--- src/rtl/riscv_mem_pkg.sv ---
// Shared definitions for the instruction/data memory arbiter: default parameters,
// FSM state encoding and the registered memory command bundle.
package riscv_mem_pkg;

    localparam int DEF_TIMEOUT        = 64;
    localparam int DEF_MAX_DATA_BURST = 4;

    localparam logic [1:0] ST_IDLE   = 2'd0;
    localparam logic [1:0] ST_BUSY_I = 2'd1;
    localparam logic [1:0] ST_BUSY_D = 2'd2;

    typedef struct packed {
        logic        we;
        logic [31:0] addr;
        logic [31:0] wdata;
        logic [3:0]  wstrb;
    } mem_cmd_t;

endpackage

--- src/rtl/arb_watchdog.sv ---
// Counts cycles of an outstanding access and flags the cycle in which the
// TIMEOUT-th busy cycle is reached.
module arb_watchdog
    import riscv_mem_pkg::*;
#(
    parameter int TIMEOUT = DEF_TIMEOUT
) (
    input  logic clk,
    input  logic reset,
    input  logic start,
    input  logic clear,
    input  logic enable,
    output logic expired
);

    localparam int CW = $clog2(TIMEOUT + 1);

    logic [CW-1:0] count;

    // The first busy cycle sees count==0, so TIMEOUT-1 marks the TIMEOUT-th cycle.
    assign expired = enable && (count == CW'(TIMEOUT - 1));

    always_ff @(posedge clk or negedge reset) begin
        if (!reset) begin
            count <= '0;
        end else if (start || clear) begin
            count <= '0;
        end else if (enable && !expired) begin
            count <= count + CW'(1);
        end
    end

endmodule

--- src/rtl/mem_arbiter.sv ---
// Arbitrates a read-only fetch port and a read/write data port onto one
// variable-latency memory, with bounded fetch starvation and an access timeout.
module mem_arbiter
    import riscv_mem_pkg::*;
#(
    parameter int TIMEOUT        = DEF_TIMEOUT,
    parameter int MAX_DATA_BURST = DEF_MAX_DATA_BURST
) (
    input  logic        clk,
    input  logic        reset,

    input  logic        i_req,
    input  logic [31:0] i_addr,
    output logic [31:0] i_rdata,
    output logic        i_ack,
    output logic        i_err,

    input  logic        d_req,
    input  logic        d_we,
    input  logic [31:0] d_addr,
    input  logic [31:0] d_wdata,
    input  logic [3:0]  d_wstrb,
    output logic [31:0] d_rdata,
    output logic        d_ack,
    output logic        d_err,

    output logic        mem_req,
    output logic        mem_we,
    output logic [31:0] mem_addr,
    output logic [31:0] mem_wdata,
    output logic [3:0]  mem_wstrb,
    input  logic [31:0] mem_rdata,
    input  logic        mem_ack,

    output logic        busy
);

    localparam int SW = $clog2(MAX_DATA_BURST + 1);

    logic [1:0]    state, state_next;
    logic [SW-1:0] starve_cnt;
    logic          starve_full;
    logic          grant_i, grant_d;
    logic          in_busy, expired, done, timed_out;
    mem_cmd_t      cmd;

    assign in_busy     = (state != ST_IDLE);
    assign starve_full = (starve_cnt == SW'(MAX_DATA_BURST));
    assign grant_d     = (state == ST_IDLE) && d_req && !(i_req && starve_full);
    assign grant_i     = (state == ST_IDLE) && i_req && !grant_d;
    assign done        = in_busy && (mem_ack || expired);
    assign timed_out   = expired && !mem_ack;

    always_comb begin
        // NOTE: default assignment first, so no path leaves state_next unassigned (no latch).
        state_next = state;
        case (state)
            ST_IDLE: begin
                if (grant_d)      state_next = ST_BUSY_D;
                else if (grant_i) state_next = ST_BUSY_I;
            end
            ST_BUSY_I, ST_BUSY_D: begin
                if (done) state_next = ST_IDLE;
            end
            default: state_next = ST_IDLE;
        endcase
    end

    // NOTE: all sequential state uses non-blocking assignments to avoid update-order races.
    always_ff @(posedge clk or negedge reset) begin
        if (!reset) begin
            state   <= ST_IDLE;
            mem_req <= 1'b0;
            cmd     <= '0;
        end else begin
            state <= state_next;
            if (grant_d) begin
                mem_req <= 1'b1;
                cmd     <= '{we: d_we, addr: d_addr, wdata: d_wdata, wstrb: d_wstrb};
            end else if (grant_i) begin
                mem_req <= 1'b1;
                cmd     <= '{we: 1'b0, addr: i_addr, wdata: 32'd0, wstrb: 4'd0};
            end else if (done) begin
                mem_req <= 1'b0;
            end
        end
    end

    // Data grants while fetch is waiting build up the count; it saturates at the limit.
    always_ff @(posedge clk or negedge reset) begin
        if (!reset) begin
            starve_cnt <= '0;
        end else if (grant_d && i_req) begin
            if (!starve_full) starve_cnt <= starve_cnt + SW'(1);
        end else if (grant_d || grant_i) begin
            starve_cnt <= '0;
        end
    end

    arb_watchdog #(
        .TIMEOUT (TIMEOUT)
    ) u_watchdog (
        .clk     (clk),
        .reset   (reset),
        .start   (grant_i || grant_d),
        .clear   (done),
        .enable  (in_busy),
        .expired (expired)
    );

    assign mem_we    = cmd.we;
    assign mem_addr  = cmd.addr;
    assign mem_wdata = cmd.wdata;
    assign mem_wstrb = cmd.wstrb;
    assign busy      = in_busy;

    // A mem_ack coinciding with expiry wins, so read data only passes on a real ack.
    assign i_ack   = (state == ST_BUSY_I) && done;
    assign i_err   = (state == ST_BUSY_I) && timed_out;
    assign i_rdata = ((state == ST_BUSY_I) && mem_ack) ? mem_rdata : 32'd0;

    assign d_ack   = (state == ST_BUSY_D) && done;
    assign d_err   = (state == ST_BUSY_D) && timed_out;
    assign d_rdata = ((state == ST_BUSY_D) && mem_ack) ? mem_rdata : 32'd0;

endmodule

--- config.mk ---
export PLATFORM = asap7
export DESIGN_NAME = mem_arbiter
export DESIGN_NICKNAME = d
export VERILOG_FILES = /design/src/rtl/riscv_mem_pkg.sv /design/src/rtl/arb_watchdog.sv /design/src/rtl/mem_arbiter.sv
export SDC_FILE = /design/constraint.sdc
export NUM_CORES = 1
export LEC_CHECK = 0
export ABC_AREA = 1
export BUFFER_PORTS_ARGS = -buffer_cell BUFx2_ASAP7_75t_R
export CORE_MARGIN = 1.5
export CORE_UTILIZATION = 40
export CORNER = BC
export DETAILED_ROUTE_END_ITERATION = 10
export PLACE_DENSITY = 0.81
export SETUP_SLACK_MARGIN = 10.0
export SLEW_MARGIN = 20
export SYNTH_ARGS = -nofsm -noshare
export SYNTH_HDL_FRONTEND = slang
export SYNTH_HIERARCHICAL = 1
export SYNTH_MINIMUM_KEEP_SIZE = 0
export SYNTH_SLANG_ARGS = --single-unit
--- constraint.sdc ---
# times in ps, capacitances in fF
create_clock -name clk -period 305 [get_ports clk]
set_clock_uncertainty 5 [all_clocks]
set_input_delay 45.75 -clock clk [delete_from_list [all_inputs] [get_ports clk]]
set_output_delay 45.75 -clock clk [all_outputs]
set_load 0.5 [all_outputs]
==> results.py, run 1 <==
metrics = {
    "status": {
        "status": "finished, final reports clean",
    },
    "flow_run": {
        "cap_violations": 0,
    },
    "cts": {
        "clk_pin_slew_worst_paths_ps": 22,
        "cts.path.max_buffers": 2,
        "post_cts_resized": 0,
        "cts.sinks": 82,
        "cts_root_buffer": "BUFx4",
        "cts_made_buffers": 9,
        "cts_tree": "done",
        "clock_latency_ps": 49,
        "h-tree-depth": 3,
    },
    "final_layout": {
        "nets": 1104,
        "drive_above_1_share": 0.371,
        "final_area_sq_um": 106,
        "area_delta_synth_final_pct": 38.2,
        "antenna_cells": 0,
    },
    "sta": {
        "post-route-period-util": 0.932,
        "timing.fmax_mhz": 3520,
        "max-slew-margin-rel": 0.596,
        "fin_crit_ps": 284,
        "finalSetupViolCount": 0,
        "hold_viol": 0,
        "tns_ps": 0,
        "worstMarginPinSlew_ps": 129,
        "rsz0062_at_grt": "false",
        "slew_violations": 0,
    },
    "synthesis": {
        "yosysMostFrequentCell": "INVx1",
        "synth_seq_cells": 82,
        "ys_dominant_reg_cell": "DFFASRHQNx1",
        "synth_area_sq_um": 77.0,
        "ys_async_sr_fraction": 1.00,
        "netlist_instances": 588,
        "synthTopCellsByCount": "INVx1, DFFASRHQNx1, OAI21x1",
        "synth_area_leaders": "DFFASRHQNx1, OAI21x1, NAND2x1",
        "yosysSeqAreaShare": 0.404,
        "ys_warn_count": 33,
        "synthDominantCellAreaShare": 0.404,
        "synth_cell_types": 26,
        "avgSynthCellArea_sq_um": 0.131,
        "netlist.top_cell.by_area": "DFFASRHQNx1",
    },
    "grt": {
        "grt_pass1_wl_mm": 3.12,
        "globalRouteOverflowTotal": 0,
        "grt_use_m2": 0.185,
        "grt_max_degree": 59,
        "grt_use_total": 0.0851,
        "grt_pass1_vias": 5959,
        "busiest_layer": "M2",
        "m4_usage": 0.0480,
        "use_m3": 0.153,
    },
    "hold_path": {
        "hold_path_class": "input port to flop",
        "whs_path_depth": 2,
    },
    "detailed_routing": {
        "wl_per_cell_microns": 1.93,
        "viasPerCell": 5.93,
        "first_pass_iters": 3,
        "dr_wl_m4_microns": 276,
        "ant_nets": 0,
        "drc": 0,
        "first_iter_violations": 165,
        "via_count": 6347,
        "routed_wl_mm": 2.07,
        "route.m3.wl_microns": 908,
        "wl_m2_microns": 735,
    },
    "die": {
        "initial_core_util": 0.412,
        "num_io_pins": 277,
        "core_area_sq_um": 187,
        "num_rows": 50,
        "die_height_microns": 16.9,
        "die_x_microns": 16.9,
        "dieArea_sq_um": 285,
    },
    "critical_path": {
        "crit_required_ps": 254,
        "rr_worst_depth": 9,
        "r2r_setup_slack_ps": 59,
        "r2r_start": "u_watchdog/count[0]",
        "crit_end": "d_ack",
        "worstSetupPathType": "flop to output pin",
        "arrival_ps": 234,
        "crit_path_start": "u_watchdog/count[0]",
        "crit_fanout": 5,
        "r2r-end": "u_watchdog/count[4]",
        "end_kind": "output pin",
        "critPathLaunchType": "flop",
    },
    "placed_design": {
        "dp.final_hpwl_mm": 1.61,
        "place_congestion": 0.578,
        "dpl-instance-area_sq_um": 102,
        "place.port_buffers": 276,
    },
    "power": {
        "ir_worst_vdd_uv": 5160,
        "powerDensity_nw_per_um2": 21000,
        "power_leakage_nw": 47.4,
    },
}
-- sequential cells by signal (all words and copies together) (netlist names) --
signal	flops
mem_req	1
mem_wstrb	4
mem_we	1
u_watchdog/count	7
starve_cnt	3
state	2
mem_addr	32
mem_wdata	32
-- how the worst min path moves through the flow --
stage                          start            to  slack, ps
after floorplan                reset   mem_addr[0]         24
after global placement       mem_req       mem_req         35
after detailed placement     mem_req       mem_req         34
after CTS                 d_wstrb[1]  mem_wstrb[1]       0.03
after global routing      d_wdata[6]  mem_wdata[6]        0.3
final                     d_wdata[3]  mem_wdata[3]          3
-- metrics by stage --
step / power [mW] / hold WS [ps] / util / setup slack (ps) / cells
2_1_floorplan: 1.63 / 23.8 / - / 79.7 / 668
3_3_place_gp: 1.96 / 34.6 / 0.544 / 65.4 / 1023
3_5_place_dp: 1.98 / 34.4 / 0.544 / 62.5 / 1023
4_1_cts: 2.24 / 0.0334 / 0.565 / 17.2 / 1057
5_1_grt: 2.33 / 0.259 / 0.570 / 11.3 / 1071
6_report: 2.23 / 3.01 / 0.570 / 20.6 / 1071
-- critical path, cell delays in order, from the launching register on --
cell and delay (ps):
DFFASRHQNx1 58, NOR2x2 20, AND3x1 25, AND3x1 25
NOR2x1 15, INVx1 13, AND2x2 17, BUFx2 12
-- placed cells by master (no fill, tap or decap), types with 32 or more instances in the layout --
cell / instances
DFFASRHQNx1: 82
NOR3x1: 32
NOR2x1: 73
BUFx2: 307
TIEHIx1: 82
AO22x1: 33
INVx1: 145
NAND2x1: 76
OAI21x1: 77
-- cell type report --
class,count,area (sq um)
Inverter,147,6.50
Tie cell,82,3.59
Multi-Input combinational cell,323,35.7
Fill cell,1040,80.2
Clock inverter,7,1.55
Clock buffer,9,0.919
Timing Repair Buffer,321,24.2
Sequential cell,82,31.1
Tap cell,100,2.92
-- kinds of logic after synthesis --
group | synth area share
simple gates | 0.264
buf+inv | 0.134
xor+xnor | 0.00833
compound gates | 0.188
flops | 0.404
other cells | 0.00114
-- per-layer routing --
| layer | vias to the layer above | part of all wire |
|---|---|---|
| M7 | - | 0 |
| M1 | 2453 | - |
| M2 | 3250 | 0.36 |
| M5 | 0 | 0.071 |
| M4 | 163 | 0.13 |
| M6 | 0 | 0 |
| M3 | 481 | 0.44 |
-- where the power goes --
group | total, mW | switching [mW] | internal (mW)
clock | 0.258 | 0.168 | 0.0901
sequential | 0.703 | 0.0735 | 0.630
combinational | 1.27 | 0.726 | 0.546
-- timing repair --
action	CTS	global route
endpoints found under the hold margin	18	13
setup buffers	0	1
hold buffers	18	13
setup endpoints to repair	0	1
No activity file was read; power rests on OpenSTA's default activity.
==> inputs of run 2 (changes only) <==
- BUFFER_PORTS_ARGS: -buffer_cell BUFx2_ASAP7_75t_R -> default
- DONT_BUFFER_PORTS: default -> 1
- PLACE_DENSITY: 0.81 -> 0.68
- SYNTH_HIERARCHICAL: 1 -> default
- SYNTH_MINIMUM_KEEP_SIZE: 0 -> default
==> results.py, run 2 <==
metrics = {
    "final_layout": {
        "fin_util": 0.506,
        "antenna_cells": 0,
        "multi_input_area_sq_um": 31.6,
        "layout_commonest_cell": "NOR2x1",
        "seq_area_sq_um": 31.1,
        "nets": 905,
        "nFillCells": 847,
        "area_delta_synth_final_pct": 23.3,
        "stdcell_count": 868,
        "drive_above_1_share": 0.220,
        "final_cell_mix": "NOR2x1, BUFx2, INVx1",
    },
    "power": {
        "power_switching_mw": 0.954,
        "clkPwrFrac": 0.114,
        "p_int_mw": 1.22,
        "swShare": 0.438,
        "powerDensity_nw_per_um2": 25100,
        "ir_worst_vdd_uv": 6300,
        "p_comb_frac": 0.529,
        "power_leakage_nw": 36.3,
        "seqPwrFrac": 0.356,
    },
    "cts": {
        "cts.path.max_buffers": 2,
        "cts_made_buffers": 9,
        "cts_hold_buffers": 103,
        "cts_root_buffer": "BUFx4",
        "cts_tree": "done",
        "h-tree-depth": 3,
        "cts.sinks": 82,
        "cts_setup_buffers": 0,
        "clk_pin_slew_worst_paths_ps": 20,
        "clock_latency_ps": 48,
    },
    "sta": {
        "hold_viol": 0,
        "worstMarginPinSlew_ps": 188,
        "post-route-period-util": 0.926,
        "worst_slack_ps": 22.7,
        "fin_crit_ps": 282,
        "slew_violations": 0,
        "rsz0062_at_grt": "false",
        "timing.fmax_mhz": 3540,
        "finalSetupViolCount": 0,
        "max-slew-margin-rel": 0.411,
        "holdWs_ps": 2.68,
        "tns_ps": 0,
    },
    "synthesis": {
        "yosysSeqAreaShare": 0.442,
        "ys_warn_count": 1,
        "yosysMostFrequentCell": "NOR2x1",
        "synth_seq_cells": 82,
        "avgSynthCellArea_sq_um": 0.125,
        "netlist.top_cell.by_area": "DFFASRHQNx1",
        "synth_area_leaders": "DFFASRHQNx1, NOR2x1, OAI21x1",
        "synth_area_sq_um": 70.4,
        "netlist_instances": 561,
        "ys_async_sr_fraction": 1.00,
        "ys_dominant_reg_cell": "DFFASRHQNx1",
        "synthDominantCellAreaShare": 0.442,
        "synthTopCellsByCount": "NOR2x1, INVx1, DFFASRHQNx1",
        "synth_cell_types": 22,
    },
    "flow_run": {
        "cap_violations": 0,
    },
    "detailed_routing": {
        "dr_wl_m4_microns": 207,
        "routed_wl_mm": 1.84,
        "wl_per_cell_microns": 2.11,
        "first_pass_iters": 3,
        "viasPerCell": 6.22,
        "ant_nets": 0,
        "drc": 0,
        "via_count": 5396,
        "wl_m2_microns": 580,
        "first_iter_violations": 126,
        "route.m3.wl_microns": 856,
        "highest_layer": "M5",
    },
    "critical_path": {
        "rr_worst_depth": 8,
        "path_delay_family": "buffers and inverters",
        "r2r-end": "mem_addr[3]",
        "arrival_ps": 232,
        "worst-path-buf-inv": 3,
        "crit_path_top_delay_cell": "DFFASRHQNx1",
        "worst_path_largest_cell_delay_ps": 59,
        "crit_path_start": "state[1]",
        "crit_fanout": 32,
        "critPathLaunchType": "flop",
        "end_kind": "output pin",
        "r2r_setup_slack_ps": 62,
        "crit_required_ps": 254,
        "crit_chain": "INVx1, NAND2x1, INVx1, NAND2x1, BUFx3, NOR2x1",
        "r2r_start": "state[0]",
        "worstSetupPathType": "flop to output pin",
    },
    "hold_path": {
        "min_to": "mem_wstrb[3]",
        "hold_path_class": "input port to flop",
        "min_from": "d_wstrb[3]",
        "whs_path_depth": 2,
    },
    "die": {
        "dieArea_sq_um": 264,
        "initial_core_util": 0.410,
        "die_x_microns": 16.3,
        "die_height_microns": 16.3,
        "core_area_sq_um": 171,
        "num_rows": 48,
        "num_io_pins": 277,
    },
    "grt": {
        "grt_max_degree": 83,
        "grt_pass1_vias": 5061,
        "globalRouteOverflowTotal": 0,
        "grt_pass1_wl_mm": 2.67,
        "grt_use_total": 0.0791,
    },
    "placed_design": {
        "pre_cts_slack_ps": 78.9,
        "place_inst": 720,
        "dp.final_hpwl_mm": 1.39,
        "place.port_buffers": 0,
        "place_congestion": 0.614,
    },
    "status": {
        "status": "finished, final reports clean",
    },
}
run 2: cell count changes after synthesis, sizes merged, moves of 4 or more:
cell,delta
AOI21,+4
AO21,+39
BUF,-7
NOR2,+71
AO22,-37
NAND2,-29
INV,-25
NOR3,-32
run 2: power by group through the flow:
| stage | registers, mW | clock network, mW | logic, mW |
|---|---|---|---|
| after global routing | 0.784 | 0.265 | 1.21 |
| after CTS | 0.774 | 0.252 | 1.14 |
| after global placement | 0.784 | 0 | 0.984 |
| final | 0.776 | 0.248 | 1.15 |
| after floorplan | 0.774 | 0 | 0.898 |
| after detailed placement | 0.784 | 0 | 0.998 |
run 2: worst max path at each step:
stage	endpoint	slack [ps]	cells past startpoint
after floorplan	i_rdata[10]	101	6
after global placement	i_rdata[27]	84	6
after detailed placement	d_rdata[25]	79	6
after CTS	d_rdata[25]	24	6
after global routing	d_rdata[25]	14	6
final	d_rdata[22]	23	6
run 2: cell families after synthesis:
group,share of synthesized area
and+or+nand+nor,0.255
AOI/OAI and AO/OA,0.184
buffers and inverters,0.109
other,0.000622
xor gates and xnor gates,0.00912
DFF,0.442
run 2: through the flow:
stage | area [sq um] | power (mW)
floorplan | 73.9 | 1.67
global placement | 75.4 | 1.77
detailed placement | 75.4 | 1.78
CTS | 84.6 | 2.17
global route | 86.7 | 2.26
finish | 86.7 | 2.18
run 2: area by class of cell:
cell class / count / area share
Clock buffer: 11 / 0.0134
Inverter: 122 / 0.0622
Tie cell: 82 / 0.0414
Tap cell: 96 / 0.0323
Sequential cell: 82 / 0.358
Multi-Input combinational cell: 329 / 0.364
Clock inverter: 5 / 0.00521
Timing Repair Buffer: 141 / 0.123
run 2: layer usage:
metal	up-vias	track usage
M7	-	0
M6	0	0
M5	0	0.0503
M4	195	0.0347
M3	432	0.153
M2	2779	0.152
M1	1990	-
==> inputs of run 3 (changes only) <==
- PLACE_DENSITY: 0.68 -> default
- PLACE_DENSITY_LB_ADDON: default -> 0.12
==> results.py, run 3 (synthesis results as in run 2) <==
metrics = {
    "sta": {
        "finalSetupViolCount": 0,
        "hold_viol": 0,
        "worstMarginPinSlew_ps": 151,
        "post-route-period-util": 0.921,
        "slew_violations": 0,
        "worst_slack_ps": 24.1,
        "timing.fmax_mhz": 3560,
        "tns_ps": 0,
        "max-slew-margin-rel": 0.527,
        "rsz0062_at_grt": "false",
        "fin_crit_ps": 281,
    },
    "cts": {
        "clk_pin_slew_worst_paths_ps": 21,
        "cts.path.max_buffers": 2,
        "clock_latency_ps": 48,
        "cts_root_buffer": "BUFx4",
        "cts_made_buffers": 9,
        "cts_tree": "done",
        "cts.sinks": 82,
        "cts_setup_buffers": 0,
        "h-tree-depth": 3,
    },
    "critical_path": {
        "worstSetupPathType": "flop to output pin",
        "crit_fanout": 32,
        "r2r_start": "state[0]",
        "worst-path-stages": 6,
        "crit_chain": "INVx1, NAND2x1, INVx1, NAND2x1, BUFx3, NOR2x1",
        "worst_path_largest_cell_delay_ps": 59,
        "crit_path_start": "state[1]",
        "r2r-end": "mem_addr[0]",
        "r2r_setup_slack_ps": 65,
        "critPathLaunchType": "flop",
        "crit_end": "d_rdata[9]",
        "crit_required_ps": 254,
        "worst-path-buf-inv": 3,
        "crit_path_top_delay_cell": "DFFASRHQNx1",
        "rr_worst_depth": 8,
        "end_kind": "output pin",
        "arrival_ps": 230,
        "path_delay_family": "buffers and inverters",
    },
    "power": {
        "power_leakage_nw": 36.8,
        "powerDensity_nw_per_um2": 25800,
        "totalPowerFinal_mw": 2.26,
        "ir_worst_vdd_uv": 8520,
    },
    "die": {
        "die_height_microns": 16.3,
        "initial_core_util": 0.410,
        "dieArea_sq_um": 264,
        "die_x_microns": 16.3,
        "num_rows": 48,
        "num_io_pins": 277,
        "core_area_sq_um": 171,
    },
    "grt": {
        "grt_use_total": 0.0816,
        "globalRouteOverflowTotal": 0,
        "grt_pass1_wl_mm": 2.77,
        "grt_max_degree": 83,
        "grt_pass1_vias": 5166,
    },
    "final_layout": {
        "layout_commonest_cell": "NOR2x1",
        "final_cell_mix": "NOR2x1, BUFx2, INVx1",
        "antenna_cells": 0,
        "nets": 911,
        "drive_above_1_share": 0.226,
        "area_delta_synth_final_pct": 24.8,
    },
    "detailed_routing": {
        "dr_wl_m4_microns": 220,
        "route.m3.wl_microns": 784,
        "wl_per_cell_microns": 2.09,
        "first_pass_iters": 4,
        "wl_m2_microns": 660,
        "ant_nets": 0,
        "drc": 0,
        "routed_wl_mm": 1.83,
        "via_count": 5374,
        "viasPerCell": 6.15,
        "first_iter_violations": 117,
        "highest_layer": "M5",
    },
    "placed_design": {
        "place_congestion": 0.586,
        "place.port_buffers": 0,
        "pre_cts_slack_ps": 84.0,
        "dp.final_hpwl_mm": 1.43,
    },
    "hold_path": {
        "hold_path_class": "input port to flop",
    },
    "status": {
        "status": "finished, final reports clean",
    },
    "flow_run": {
        "cap_violations": 0,
    },
}
-- run 3: cell count changes in the layout (fill, tap and decap cells not counted) --
cell | previous run | this run
BUFx12 | 0 | 1
BUFx2 | 132 | 137
INVx4 | 1 | 3
INVx3 | 2 | 0
INVx5 | 3 | 2
BUFx8 | 2 | 1
CKINVDCx6p67 | 0 | 2
-- run 3: worst min path at each step --
stage,start,to,slack [ps],depth (start not counted)
4_1_cts,d_wdata[28],mem_wdata[28],0.01,2
2_1_floorplan,reset,mem_addr[0],24,0
5_1_grt,d_wdata[2],mem_wdata[2],0.001,2
3_5_place_dp,reset,state[1],32,0
6_report,d_wdata[3],mem_wdata[3],3,2
3_3_place_gp,reset,mem_addr[7],32,0
-- run 3: area by class of cell --
type	count	area [sq um]
Fill cell	928	83.7
Multi-Input combinational cell	329	31.6
Sequential cell	82	31.1
Timing Repair Buffer	147	11.1
Inverter	122	5.39
Tie cell	82	3.59
Tap cell	96	2.80
Clock buffer	10	1.15
Clock inverter	6	1.08
-- run 3: through the flow --
stage / area [sq um] / hold slack, ps / utilization / std cells
floorplan: 73.9 / 23.8 / - / 642
global placement: 75.4 / 31.7 / 0.440 / 720
detailed placement: 75.4 / 31.7 / 0.440 / 720
CTS: 87.1 / 0.0127 / 0.508 / 864
global route: 87.8 / 0.00103 / 0.512 / 874
finish: 87.8 / 2.74 / 0.512 / 874
-- run 3: worst reg2reg max path: cells and delay by family (launching register included) --
family / cells / stage delay (ps)
simple gates: 3 / 77
compound gates: 2 / 23
buf+inv: 3 / 64
flops: 1 / 58
-- run 3: power by group --
group / internal [mW] / total [mW] / switching [mW]
Clock: 0.110 / 0.273 / 0.163
Combinational: 0.515 / 1.22 / 0.700
Sequential: 0.657 / 0.774 / 0.117
-- run 3: metal layers --
layer,vias up,track usage
M2,2788,0.173
M3,419,0.147
M6,0,0
M4,165,0.0419
M7,-,0
M5,0,0.0432
M1,2002,-
-- run 3: timing repair --
item,in CTS,in global routing
endpoints found under the setup margin,0,0
endpoints found under the hold margin,154,11
hold buffers,128,10
